`config.mk`:
```
export PLATFORM = ihp-sg13g2
export DESIGN_NAME = hazard_scoreboard
export DESIGN_NICKNAME = d
export VERILOG_FILES = /design/src/rtl/hazard_scoreboard.sv
export SDC_FILE = /design/constraint.sdc
export NUM_CORES = 1
export LEC_CHECK = 0
export ABC_AREA = 1
export BUFFER_PORTS_ARGS = -buffer_cell sg13g2_buf_2
export CAP_MARGIN = 20
export CELL_PAD_IN_SITES_DETAIL_PLACEMENT = 1
export CELL_PAD_IN_SITES_GLOBAL_PLACEMENT = 1
export CORE_ASPECT_RATIO = 1.1
export CORE_MARGIN = 25
export CORE_UTILIZATION = 45
export DETAILED_ROUTE_END_ITERATION = 6
export PLACE_DENSITY = 0.93
export SYNTH_ARGS = -nofsm -noshare
export SYNTH_HDL_FRONTEND = slang
export SYNTH_SLANG_ARGS = --single-unit
```
`constraint.sdc`:
```
create_clock -name clk -period 1.55 [get_ports clk]
set_input_delay 0.31 -clock clk [delete_from_list [all_inputs] [get_ports clk]]
set_output_delay 0.31 -clock clk [all_outputs]
set_load 0.02 [all_outputs]
```
`src/rtl/hazard_scoreboard.sv`:
```
// Stall / forwarding scoreboard for a 5-stage MIPS pipeline: shadows E/M/W
// destination and Tnew, derives stall and forward selects, tracks HI/LO busy.
module hazard_scoreboard #(
    parameter int unsigned REG_AW  = 5,
    parameter int unsigned TNEW_W  = 2,
    parameter int unsigned MUL_LAT = 5,
    parameter int unsigned DIV_LAT = 10,
    parameter int unsigned CNT_W   = 4
) (
    input  logic              clk,
    input  logic              reset,
    input  logic              flush,
    input  logic              d_valid,
    input  logic [REG_AW-1:0] d_rs_addr,
    input  logic [REG_AW-1:0] d_rt_addr,
    input  logic [TNEW_W-1:0] d_rs_tuse,
    input  logic [TNEW_W-1:0] d_rt_tuse,
    input  logic [REG_AW-1:0] d_wr_addr,
    input  logic [TNEW_W-1:0] d_tnew,
    input  logic              d_md_start,
    input  logic              d_md_div,
    input  logic              d_md_use,
    output logic              stall,
    output logic [1:0]        fwd_rs_d,
    output logic [1:0]        fwd_rt_d,
    output logic [1:0]        fwd_rs_e,
    output logic [1:0]        fwd_rt_e,
    output logic              fwd_rt_m,
    output logic              md_busy
);

    logic              e_valid_q, e_valid_d;
    logic [REG_AW-1:0] e_wr_q,    e_wr_d;
    logic [TNEW_W-1:0] e_tnew_q,  e_tnew_d;
    logic [REG_AW-1:0] e_rs_q,    e_rs_d;
    logic [REG_AW-1:0] e_rt_q,    e_rt_d;

    logic              m_valid_q, m_valid_d;
    logic [REG_AW-1:0] m_wr_q,    m_wr_d;
    logic [TNEW_W-1:0] m_tnew_q,  m_tnew_d;
    logic [REG_AW-1:0] m_rt_q,    m_rt_d;

    logic              w_valid_q, w_valid_d;
    logic [REG_AW-1:0] w_wr_q,    w_wr_d;

    logic [CNT_W-1:0]  md_cnt_q,  md_cnt_d;

    logic              issue;
    logic              haz_rs;
    logic              haz_rt;

    function automatic logic hit(input logic              v,
                                 input logic [REG_AW-1:0] wr,
                                 input logic [REG_AW-1:0] a);
        return v && (a != '0) && (a == wr);
    endfunction

    function automatic logic [TNEW_W-1:0] tnew_dec(input logic [TNEW_W-1:0] t);
        return (t == '0) ? '0 : t - TNEW_W'(1);
    endfunction

    // Youngest producer wins; a younger match still computing blocks older copies.
    function automatic logic [1:0] fwd_d_sel(input logic [REG_AW-1:0] a);
        logic [1:0] sel;
        sel = 2'd0;
        if (hit(e_valid_q, e_wr_q, a))
            sel = (e_tnew_q == '0) ? 2'd1 : 2'd0;
        else if (hit(m_valid_q, m_wr_q, a))
            sel = (m_tnew_q == '0) ? 2'd2 : 2'd0;
        else if (hit(w_valid_q, w_wr_q, a))
            sel = 2'd3;
        return sel;
    endfunction

    function automatic logic [1:0] fwd_e_sel(input logic [REG_AW-1:0] a);
        logic [1:0] sel;
        sel = 2'd0;
        if (hit(m_valid_q, m_wr_q, a) && (m_tnew_q == '0))
            sel = 2'd2;
        else if (hit(w_valid_q, w_wr_q, a))
            sel = 2'd3;
        return sel;
    endfunction

    always_comb begin
        haz_rs = 1'b0;
        haz_rt = 1'b0;
        if (d_rs_tuse != '1)
            haz_rs = (hit(e_valid_q, e_wr_q, d_rs_addr) && (e_tnew_q > d_rs_tuse)) ||
                     (hit(m_valid_q, m_wr_q, d_rs_addr) && (m_tnew_q > d_rs_tuse));
        if (d_rt_tuse != '1)
            haz_rt = (hit(e_valid_q, e_wr_q, d_rt_addr) && (e_tnew_q > d_rt_tuse)) ||
                     (hit(m_valid_q, m_wr_q, d_rt_addr) && (m_tnew_q > d_rt_tuse));
        md_busy  = (md_cnt_q != '0);
        stall    = d_valid && (haz_rs || haz_rt || (d_md_use && md_busy));
        fwd_rs_d = fwd_d_sel(d_rs_addr);
        fwd_rt_d = fwd_d_sel(d_rt_addr);
        fwd_rs_e = fwd_e_sel(e_rs_q);
        fwd_rt_e = fwd_e_sel(e_rt_q);
        fwd_rt_m = hit(w_valid_q, w_wr_q, m_rt_q);
    end

    // Bubbles and flushed entries clear every field so stale addresses cannot match.
    always_comb begin
        issue     = d_valid && !stall && !flush;

        e_valid_d = issue;
        e_wr_d    = issue ? d_wr_addr : '0;
        e_tnew_d  = issue ? d_tnew    : '0;
        e_rs_d    = issue ? d_rs_addr : '0;
        e_rt_d    = issue ? d_rt_addr : '0;

        m_valid_d = e_valid_q && !flush;
        m_wr_d    = flush ? '0 : e_wr_q;
        m_tnew_d  = flush ? '0 : tnew_dec(e_tnew_q);
        m_rt_d    = flush ? '0 : e_rt_q;

        w_valid_d = m_valid_q && !flush;
        w_wr_d    = flush ? '0 : m_wr_q;

        md_cnt_d  = md_cnt_q;
        if (issue && d_md_start)
            md_cnt_d = d_md_div ? CNT_W'(DIV_LAT) : CNT_W'(MUL_LAT);
        else if (md_cnt_q != '0)
            md_cnt_d = md_cnt_q - CNT_W'(1);
    end

    always_ff @(posedge clk or negedge reset) begin
        if (!reset) begin
            e_valid_q <= 1'b0;
            e_wr_q    <= '0;
            e_tnew_q  <= '0;
            e_rs_q    <= '0;
            e_rt_q    <= '0;
            m_valid_q <= 1'b0;
            m_wr_q    <= '0;
            m_tnew_q  <= '0;
            m_rt_q    <= '0;
            w_valid_q <= 1'b0;
            w_wr_q    <= '0;
            md_cnt_q  <= '0;
        end else begin
            e_valid_q <= e_valid_d;
            e_wr_q    <= e_wr_d;
            e_tnew_q  <= e_tnew_d;
            e_rs_q    <= e_rs_d;
            e_rt_q    <= e_rt_d;
            m_valid_q <= m_valid_d;
            m_wr_q    <= m_wr_d;
            m_tnew_q  <= m_tnew_d;
            m_rt_q    <= m_rt_d;
            w_valid_q <= w_valid_d;
            w_wr_q    <= w_wr_d;
            md_cnt_q  <= md_cnt_d;
        end
    end

endmodule

```
* Word-level counts from Yosys, hierarchy flattened *
Index checks and enable logic that the tools add are counted.

word-level totals
  register bits = 41
  bits of input ports = 28
  output and inout port bits = 11
  logic and storage cells = 107

operators by class
  $add $sub $neg = 2
  $lt $le $gt $ge = 4
  eq/ne operators = 13
  muxes and demuxes = 26
  reductions and logical operators = 50

operators with widths
  cell                                              count
  equality test 5 bit                               11
  logical AND 1 bit                                 35
  two-way mux 5 bit                                 6
  two-way mux 2 bit                                 14
  nonzero test 5 bit                                5
  two-way mux 4 bit                                 3
  greater-than comparator 2 bit                     4
  logical NOT 2 bit                                 2
  logical OR 1 bit                                  4
  inequality test 2 bit, second input constant      2
  nonzero test 4 bit                                1
  subtractor 4 x 1 -> 4 bit, second input constant  1
  two-way mux 1 bit                                 3
  logical NOT 1 bit                                 2
  nonzero test 2 bit                                1
  subtractor 2 x 1 -> 2 bit, second input constant  1

* Logic depth before layout (Yosys ltp) *
Gate-level depths: netlist of run 1.

  depth in word-level cells = 14
  gate-level depth with buffers = 12
  mapped depth without buffers = 11

* Least setup slack after synthesis of run 1 *
OpenSTA, ideal clock, no wires.

  kind = input -> output
  from = input port d_rt_addr[1]
  to = output port fwd_rt_d[0]
  data arrival time = 0.934 ns
  required time = 1.240 ns
  path slack = 0.306 ns
  cell stages on the path = 8
  path buffers = 0
  cell sequence = inv_2 > nand2_1 > nor2_2 > nor2_1 > and2_1 > nor4_1 > nand2_1 > o21ai_1

on the way
  cells in the longest elaborated chain, start to end = 6
  elaborated cells between the ends (all ways) = 13
  those cells by class = eq/ne (3); mux (3); reduce/logical (7)

RTL lines
  what                             RTL line  source
  start: declaration               15        input logic [REG_AW-1:0] d_rt_addr,
  nonzero test 5 bit               55        return v && (a != '0) && (a == wr);
  logical AND 1 bit (2 in series)  55
  two-way mux 2 bit                70        else if (hit(w_valid_q, w_wr_q, a))
  two-way mux 2 bit                68        else if (hit(m_valid_q, m_wr_q, a))
  two-way mux 2 bit (*)            66        if (hit(e_valid_q, e_wr_q, a))
  end: declaration                 25        output logic [1:0] fwd_rt_d,

Every way passes the cells marked *; elsewhere a longest branch is shown, timed or not.

* Worst setup path in the final report of run 1 *
  from = input port d_rt_addr[2]
  to = output port fwd_rt_d[0]

Same word-level chain as after synthesis.

==> results.py, run 1 <==
metrics = {
    "status": {
        "status": "finished with violations",
        "failed_checks": "setup timing",
    },
    "worst_setup_path": {
        "crit_path_frequent_cell": "nor2_2",
        "r2r-end": "md_cnt_q[2]",
        "critPathTopFamily": "simple AND/OR/NAND/NOR gates",
        "worst_r2r_path_depth": 11,
        "required_ns": 1.24,
        "crit_buf_inv": 2,
        "max_stage_delay_ns": 0.19,
        "crit_type": "in -> out",
        "worstSetupEndpointType": "primary output",
        "path_max_fanout": 6,
        "arrival_ns": 1.32,
        "path_cells": "buf_2 > nor2_2 > nand2_1 > nor2_2 > nor2_2 > and2_1 > nor4_2 > nand2_2 > o21ai_1 > buf_2",
        "r2r_setup_slack_ns": 0.27,
        "r2r_start": "e_wr_q[3]",
        "cp_slowest_cell": "nor4_2",
        "start_kind": "primary input",
    },
    "sta": {
        "finClkSkew_ns": 0.00702,
        "drv_fanout": 0,
        "hold_violations": 0,
        "clock.fmax_mhz": 613,
        "worstMarginPinSlew_ns": 0.219,
        "finalCriticalPeriod_ns": 1.63,
        "finalSetupTns_ns": -0.133,
        "finalWorstSetupSlack_ns": -0.0825,
        "rsz0062_at_grt": "true",
        "setup_viol_count_final": 3,
        "drv_slew": 0,
        "relSlewSlack_pct": 91.3,
        "fin_crit_sh_pct": 105,
    },
    "global_route": {
        "antenna_found_initial": 0,
        "grt_max_degree": 9,
        "grt_pass1_wl_mm": 16.0,
        "track_usage_pct": 6.47,
        "overflow": 0,
        "grt_pass1_vias": 2313,
    },
    "detailed_routing": {
        "viasPerCell": 5.95,
        "via_count": 2316,
        "drt_drc_violations_left": 0,
        "antenna_left": 0,
        "initialDrtViolationCount": 204,
        "drt_wl_total_mm": 10.8,
        "wl_per_cell_um": 27.7,
        "drt-pass1-iter-count": 4,
    },
    "power": {
        "ir_drop_mv": 5.99,
        "p_per_area_nw_per_um2": 469,
        "p_leak_nw": 248,
        "p_total_mw": 2.49,
    },
    "cts": {
        "clockBufferDepth": 2,
        "clock_sinks": 41,
        "cts_root_buf": "buf_4",
        "cts-buffers-inserted": 9,
        "clk_latency_ns": 0.23,
        "cts.htree.levels": 3,
        "cts_tree": "built",
        "clkTransAtPathRegs_ns": 0.04,
        "cts_hold_buf": 0,
    },
    "final_layout": {
        "drive_gt1_share_pct": 29.0,
        "fillers": 691,
        "layout_common_cells": "41 x nand2_1, 40 x nor2_1, 40 x buf_2",
        "antenna_cells": 0,
        "final_common_cell": "nand2_1",
        "area_delta_synth_final_pct": 20.7,
        "multi_input_area_sq_um": 2140,
        "final_cell_area_sq_um": 5310,
        "area.sequential_sq_um": 2040,
        "fin_nets": 412,
    },
    "synth": {
        "synthCells": 306,
        "netlist_area_sq_um": 4400,
        "ys.flop_type": "dfrbpq_1",
        "syn_area_per_cell_sq_um": 14.4,
        "synth-seq-area-share_pct": 45.7,
        "synth_seq_cells": 41,
        "syn-num-nets": 334,
        "ys.warnings.count": 1,
        "synth_cell_types": 28,
    },
    "floorplan": {
        "die_x_um": 144,
        "core-area_sq_um": 9550,
        "start_util_pct": 46.0,
        "taps": 0,
        "row_count": 27,
        "die_area_sq_um": 22200,
        "fp.dieH_um": 154,
        "ios": 39,
    },
    "min_path": {
        "min_delay_path_depth": 2,
        "hold_path_startpoint": "d_wr_addr[3]",
        "hold_class": "in -> reg",
        "holdPathEnd": "e_wr_q[3]",
    },
    "placement": {
        "place_area_sq_um": 4820,
        "hpwl_mm": 7.94,
        "port_buffers": 38,
        "place_congestion": 0.512,
    },
    "job": {
        "cap_viol_max_count": 0,
    },
}
==> final cells by class <==
type | count | share of cell area, %
Clock buffer | 9 | 2.46
Clock inverter | 7 | 0.718
Inverter | 43 | 5.06
Multi-Input combinational cell | 216 | 40.2
Sequential cell | 41 | 38.5
Timing Repair Buffer | 73 | 13.0
==> report_power, final <==
group          internal [mW]  switching (mW)  total (mW)
combinational          0.177           0.220       0.397
sequential              1.56          0.0476        1.61
clock                  0.227           0.257       0.484
total                   1.96           0.524        2.49
==> kinds of logic (layout without fill, tap and decap cells) <==
| kind of cell | Yosys count | count (layout) | share of synthesized area, % |
|---|---|---|---|
| compound gates | 36 | 36 | 8.70 |
| xor+xnor | 29 | 29 | 9.58 |
| buf+inv | 49 | 132 | 6.85 |
| flops | 41 | 41 | 45.7 |
| simple gates | 151 | 151 | 29.2 |
==> cells in the mapped netlist (all sizes together), types with 6 or more instances <==
cell	count	area, sq um
o21ai	10	90.7
nand4	10	109
nor2	52	403
inv	43	249
buf	6	52.6
dfrbpq	41	2010
a22oi	7	75.9
nor2b	17	169
xnor2	24	348
a21oi	11	99.8
a221oi	8	116
nand2	48	367
nand3	9	81.6
==> how the worst max path moves through the flow <==
stage	slack [ns]	cells after the start	endpoint	start
6_report	-0.08	10	fwd_rt_d[0]	d_rt_addr[2]
5_1_grt	-0.16	7	fwd_rt_d[0]	w_wr_q[4]
4_1_cts	-0.01	9	fwd_rt_d[0]	m_wr_q[0]
3_5_place_dp	-0.008	10	fwd_rt_d[0]	d_rt_addr[2]
3_3_place_gp	0.05	10	fwd_rt_d[0]	d_rt_addr[2]
2_1_floorplan	0.31	8	fwd_rt_d[0]	d_rt_addr[1]
==> stage by stage <==
| stage | util [%] | hold slack (ns) | worst slack, ns | cells |
|---|---|---|---|---|
| after floorplan | - | 0.259 | 0.306 | 306 |
| after global placement | 50.4 | 0.293 | 0.0525 | 351 |
| after detailed placement | 50.4 | 0.301 | -0.00792 | 351 |
| after CTS | 52.6 | 0.214 | -0.0109 | 367 |
| after global routing | 55.6 | 0.204 | -0.158 | 389 |
| final | 55.6 | 0.226 | -0.0825 | 389 |
==> state kept, by name (all words and copies together) (netlist names) <==
register	count
e_rs_q	5
w_valid_q	1
e_wr_q	5
m_wr_q	5
e_valid_q	1
e_rt_q	5
w_wr_q	5
e_tnew_q	2
m_tnew_q	2
md_cnt_q	4
m_rt_q	5
m_valid_q	1
==> metal layers <==
metal | wire length [um] | part of all wire (%) | vias up | global-route usage [%]
Metal4 | 473 | 4.4 | 3 | 0.247
Metal1 | - | - | 1186 | -
Metal2 | 6010 | 56 | 1047 | 17.2
Metal5 | 25 | 0.23 | - | 0
Metal3 | 4280 | 40 | 80 | 9.44
==> repair_timing <==
| action | CTS | global route |
|---|---|---|
| endpoints found under the setup margin | 5 | 9 |
| setup buffers | 0 | 22 |
| pin swaps | 0 | 14 |
| gates resized for setup | 12 | 35 |
Note: power is estimated with default switching activity, not from simulation.
==> run 2: changes to the inputs <==
Settings changed: GPL_TIMING_DRIVEN from default to 0.
==> run 2 against run 1 <==
- sequential share of layout area rose by 0.66 points
- combinational power fell by 2%
- the run still ends with setup timing unresolved
- die area did not move
- critical endpoint unchanged
- fmax rose by 4.7%
- non-clock buffer count fell by 7
- via count fell by 0.47%
- clock skew rose by 0.0020 ns
- setup slack improved by 0.074 ns
- clock-buffer cell count did not move
- first-iteration DRC count fell by 27%
==> results.py, run 2 (synthesis gave the netlist of run 1 again) <==
metrics = {
    "cts": {
        "clk_latency_ns": 0.24,
        "clock_sinks": 41,
        "clkTransAtPathRegs_ns": 0.05,
        "cts_root_buf": "buf_4",
        "cts_tree": "built",
        "clockBufferDepth": 2,
        "cts-buffers-inserted": 9,
        "cts.htree.levels": 3,
    },
    "final_layout": {
        "antenna_cells": 0,
        "fillers": 693,
        "drive_gt1_share_pct": 25.7,
        "fin_nets": 405,
        "final-instance-count-excl-fill": 382,
        "final_common_cell": "nand2_1",
        "final_cell_area_sq_um": 5180,
        "layout_common_cells": "41 x nand2_1, 40 x inv_1, 39 x nor2_1, 39 x buf_2, 30 x dfrbpq_1",
        "area_delta_synth_final_pct": 17.8,
    },
    "power": {
        "p_total_mw": 2.47,
        "p_per_area_nw_per_um2": 477,
        "p_leak_nw": 254,
        "ir_drop_mv": 5.29,
    },
    "sta": {
        "drv_fanout": 0,
        "clock.fmax_mhz": 642,
        "setup_viol_count_final": 1,
        "hold_ws_ns": 0.220,
        "fin_crit_sh_pct": 101,
        "worstMarginPinSlew_ns": 0.232,
        "finalSetupTns_ns": -0.00881,
        "hold_violations": 0,
        "rsz0062_at_grt": "true",
        "finalWorstSetupSlack_ns": -0.00881,
        "relSlewSlack_pct": 90.8,
        "finClkSkew_ns": 0.00906,
        "drv_slew": 0,
        "finalCriticalPeriod_ns": 1.56,
    },
    "worst_setup_path": {
        "crit_type": "in -> out",
        "worstSetupEndpointType": "primary output",
        "path_cells": "buf_2 > inv_1 > nand2_1 > o21ai_1 > a221oi_1 > nand4_1 > nor4_2 > nand2_2 > o21ai_1 > buf_2",
        "max_stage_delay_ns": 0.15,
        "cp_slowest_cell": "nand4_1",
        "required_ns": 1.24,
        "start_kind": "primary input",
        "arrival_ns": 1.25,
        "path_max_fanout": 6,
    },
    "placement": {
        "place_area_sq_um": 4820,
        "hpwl_mm": 7.98,
        "dp_cells": 355,
        "place_congestion": 0.511,
        "port_buffers": 38,
    },
    "min_path": {
        "hold_class": "in -> reg",
    },
    "global_route": {
        "overflow": 0,
        "use_metal2_pct": 17.0,
        "grt_pass1_vias": 2240,
        "grt_max_degree": 9,
        "gr-usage-metal3_pct": 9.05,
        "track_usage_pct": 6.28,
        "grtUsagemetal4_pct": 0,
        "antenna_found_initial": 0,
        "grt_pass1_wl_mm": 15.4,
        "top_usage_layer": "Metal2",
    },
    "detailed_routing": {
        "viasPerCell": 6.03,
        "drt-pass1-iter-count": 4,
        "via_count": 2305,
        "wl_per_cell_um": 27.7,
        "drt_wl_total_mm": 10.6,
        "drt_drc_violations_left": 0,
        "initialDrtViolationCount": 149,
        "antenna_left": 0,
    },
    "status": {
        "status": "finished with violations",
        "failed_checks": "setup timing",
    },
    "floorplan": {
        "start_util_pct": 46.0,
        "fp.dieH_um": 154,
        "row_count": 27,
        "taps": 0,
        "die_x_um": 144,
        "ios": 39,
        "die_area_sq_um": 22200,
        "core-area_sq_um": 9550,
    },
    "job": {
        "cap_viol_max_count": 0,
    },
}
## run 2: cell types whose count changed in the layout (fill, tap and decap cells not counted), moves of 2 or more
cell / before / now
dfrbpq_1: 22 / 30
dfrbpq_2: 19 / 11
buf_1: 27 / 23
buf_8: 5 / 2
inv_1: 37 / 40
inv_2: 10 / 8
## run 2: worst paths after layout
check	startpoint	to	slack (ns)	depth (start not counted)
max in group asynchronous	reset	e_rt_q[2]	0.56	4
worst max register to register	m_wr_q[0]	e_valid_q	0.12	13
worst max-delay path	d_rt_addr[2]	fwd_rt_d[0]	-0.009	10
worst min-delay path	d_tnew[1]	e_tnew_q[1]	0.22	2
worst min register to register	e_valid_q	m_valid_q	0.30	2
min in group asynchronous	reset	m_rt_q[2]	0.43	2
## run 2: cell type report
| type | count | area [sq um] | share of cell area, % |
|---|---|---|---|
| timing repair buffer | 62 | 559 | 10.8 |
| multi-input combinational | 216 | 2130 | 41.1 |
| clock inverter | 7 | 38.1 | 0.736 |
| buffer | 4 | 38.1 | 0.736 |
| sequential | 41 | 2030 | 39.2 |
| clock buffer | 9 | 131 | 2.52 |
| inverter | 43 | 259 | 5.01 |
## run 2: what timing repair did
item,CTS,global route
setup buffers,0,13
pin swaps,0,9
endpoints found under the setup margin,16,17
resized for setup,13,16
hold buffers,0,0
## run 2: critical path: cells and delay by family
kind                   cells  cell delay [ns]
buffers and inverters      3             0.29
AOI/OAI and AO/OA          3             0.21
and+or+nand+nor            4             0.43
## run 2: metal layers
metal	part of all wire, %	wire length, um
Metal2	56	5960
Metal3	41	4320
Metal4	2.7	285
Metal5	0	0
## run 2: power breakdown
group	switching [mW]	internal, mW
clock network	0.245	0.226
registers	0.0503	1.56
logic	0.219	0.169
total	0.515	1.95
## run 2: stage by stage
stage               util (%)  setup WS [ns]
finish                  54.2       -0.00881
CTS                     52.3       -0.00973
global placement        49.6         0.0357
global route            54.2         -0.118
floorplan                  -          0.306
detailed placement      50.5         -0.227
==> run 3: changes to the inputs <==
Settings changed: CELL_PAD_IN_SITES_DETAIL_PLACEMENT 1 to default, CELL_PAD_IN_SITES_GLOBAL_PLACEMENT 1 to default, CORE_UTILIZATION 45 to 50, PLACE_DENSITY 0.93 to 0.83.
==> run 3 against run 2 <==
- the run now ends clean
- clock skew decreased by 0.0045 ns
- global-route usage decreased by 0.067 points
- sequential power about the same
- via count decreased by 0.95%
- final area increased by 0.28%
==> results.py, run 3 (synthesis gave the netlist of run 1 again) <==
metrics = {
    "status": {
        "status": "completed",
    },
    "worst_setup_path": {
        "start_kind": "primary input",
        "required_ns": 1.24,
        "crit_buf_inv": 3,
        "max_stage_delay_ns": 0.14,
        "path_max_fanout": 6,
        "crit_type": "in -> out",
        "cp_slowest_cell": "nand4_1",
        "critPathTopFamily": "simple AND/OR/NAND/NOR gates",
        "path_cells": "buf_2 > inv_2 > nand2_1 > o21ai_1 > a221oi_1 > nand4_1 > nor4_2 > nand2_2 > o21ai_1 > buf_2",
        "worstSetupEndpointType": "primary output",
        "arrival_ns": 1.22,
    },
    "sta": {
        "setup_viol_count_final": 0,
        "rsz0062_at_grt": "true",
        "drv_fanout": 0,
        "finClkSkew_ns": 0.00453,
        "hold_violations": 0,
        "finalWorstSetupSlack_ns": 0.0234,
        "drv_slew": 0,
        "clock.fmax_mhz": 655,
        "finalSetupTns_ns": 0,
        "worstMarginPinSlew_ns": 0.243,
        "finalCriticalPeriod_ns": 1.53,
        "relSlewSlack_pct": 90.3,
        "fin_crit_sh_pct": 98.5,
    },
    "floorplan": {
        "die_area_sq_um": 20700,
        "row_count": 25,
        "ios": 39,
        "die_x_um": 139,
        "core-area_sq_um": 8390,
        "taps": 0,
        "start_util_pct": 52.4,
        "fp.dieH_um": 148,
    },
    "cts": {
        "cts_root_buf": "buf_4",
        "clockBufferDepth": 2,
        "cts_hold_buf": 0,
        "cts_tree": "built",
        "clock_sinks": 41,
        "clkTransAtPathRegs_ns": 0.05,
        "clk_latency_ns": 0.22,
        "cts.htree.levels": 3,
        "cts-buffers-inserted": 9,
    },
    "detailed_routing": {
        "route.metal3.wl_mm": 3.80,
        "via_count": 2283,
        "drt-pass1-iter-count": 5,
        "initialDrtViolationCount": 137,
        "drt-metal2-wl_mm": 4.64,
        "dr_wl_metal4_um": 742,
        "viasPerCell": 5.95,
        "antenna_left": 0,
        "drt_drc_violations_left": 0,
        "drt_wl_total_mm": 9.22,
        "wl_per_cell_um": 24.0,
    },
    "power": {
        "p_leak_nw": 227,
        "p_per_area_nw_per_um2": 472,
        "ir_drop_mv": 5.76,
    },
    "global_route": {
        "overflow": 0,
        "grt_pass1_wl_mm": 14.2,
        "grt_max_degree": 9,
        "track_usage_pct": 6.21,
        "grt_pass1_vias": 2165,
        "antenna_found_initial": 0,
    },
    "final_layout": {
        "area.sequential_sq_um": 2030,
        "layout_common_cells": "43 x nor2_1, 42 x buf_2, 40 x nand2_1",
        "final_common_cell": "nor2_1",
        "antenna_cells": 0,
        "final_cell_area_sq_um": 5190,
        "fillers": 452,
        "multi_input_area_sq_um": 2120,
        "drive_gt1_share_pct": 26.3,
        "area_delta_synth_final_pct": 18.2,
        "fin_nets": 407,
    },
    "min_path": {
        "hold_class": "in -> reg",
    },
    "placement": {
        "port_buffers": 38,
        "place_area_sq_um": 4820,
        "place_congestion": 0.509,
        "place_ws_ns": -0.188,
        "hpwl_mm": 7.00,
    },
    "job": {
        "cap_viol_max_count": 0,
    },
}
-- run 3: changes by cell type in the layout (fill, tap and decap cells not counted), moves of 2 or more --
cell,change
nor2_2,-4
inv_2,+2
nor2_1,+4
buf_2,+3
inv_1,-2
-- run 3: through the flow --
| step | hold WS (ns) | util (%) | std cells | power, mW |
|---|---|---|---|---|
| after floorplan | 0.259 | - | 306 | 1.86 |
| after global placement | 0.282 | 56.5 | 344 | 1.96 |
| after detailed placement | 0.289 | 57.4 | 355 | 1.98 |
| after CTS | 0.215 | 59.9 | 373 | 2.45 |
| after global routing | 0.197 | 61.9 | 384 | 2.57 |
| final | 0.233 | 61.9 | 384 | 2.45 |
-- run 3: final cells by class --
cell class / count / area share (%)
plain buffers: 4 / 0.733
clock buffers: 9 / 2.51
clock inverters: 7 / 0.733
inverters: 43 / 5.06
multi-input cells: 216 / 40.7
flip-flops and latches: 41 / 39.1
repair buffers: 64 / 11.1
-- run 3: worst register-to-register path: stages, from the launching register on --
cell	delay, ns
dfrbpq_1	0.22
inv_1	0.06
a21oi_1	0.08
nand2_1	0.07
nor2_1	0.10
nand3_1	0.12
nand2_2	0.05
nor2b_2	0.04
nand3_1	0.04
buf_4	0.10
buf_2	0.12
buf_2	0.12
buf_4	0.13
nor2_1	0.04
-- run 3: power by group --
group	switching, mW	internal [mW]
sequential	0.0457	1.56
clock	0.247	0.227
combinational	0.207	0.170
-- run 3: metal layers --
layer / track usage (%) / vias to the layer above / part of all wire (%)
Metal1: - / 1171 / -
Metal2: 16.8 / 1002 / 50
Metal3: 8.98 / 105 / 41
Metal4: 0 / 5 / 8.0
Metal5: 0 / - / 0.50
-- run 3: worst paths after layout --
| kind | start | to | slack [ns] | cells after the start |
|---|---|---|---|---|
| hold / removal | d_wr_addr[4] | e_wr_q[4] | 0.23 | 2 |
| setup / recovery | d_rt_addr[2] | fwd_rt_d[0] | 0.02 | 10 |
| hold reg to reg | e_wr_q[2] | m_wr_q[2] | 0.29 | 2 |
| max in group asynchronous | reset | m_rt_q[1] | 0.86 | 3 |
| setup reg to reg | m_valid_q | e_rt_q[3] | 0.14 | 13 |
| min in group asynchronous | reset | m_tnew_q[1] | 0.50 | 2 |
-- run 3: what timing repair did --
action,4_1_cts,5_1_grt
pin swaps,0,5
setup endpoints to repair,14,17
gates resized for setup,9,21
setup buffers,4,11
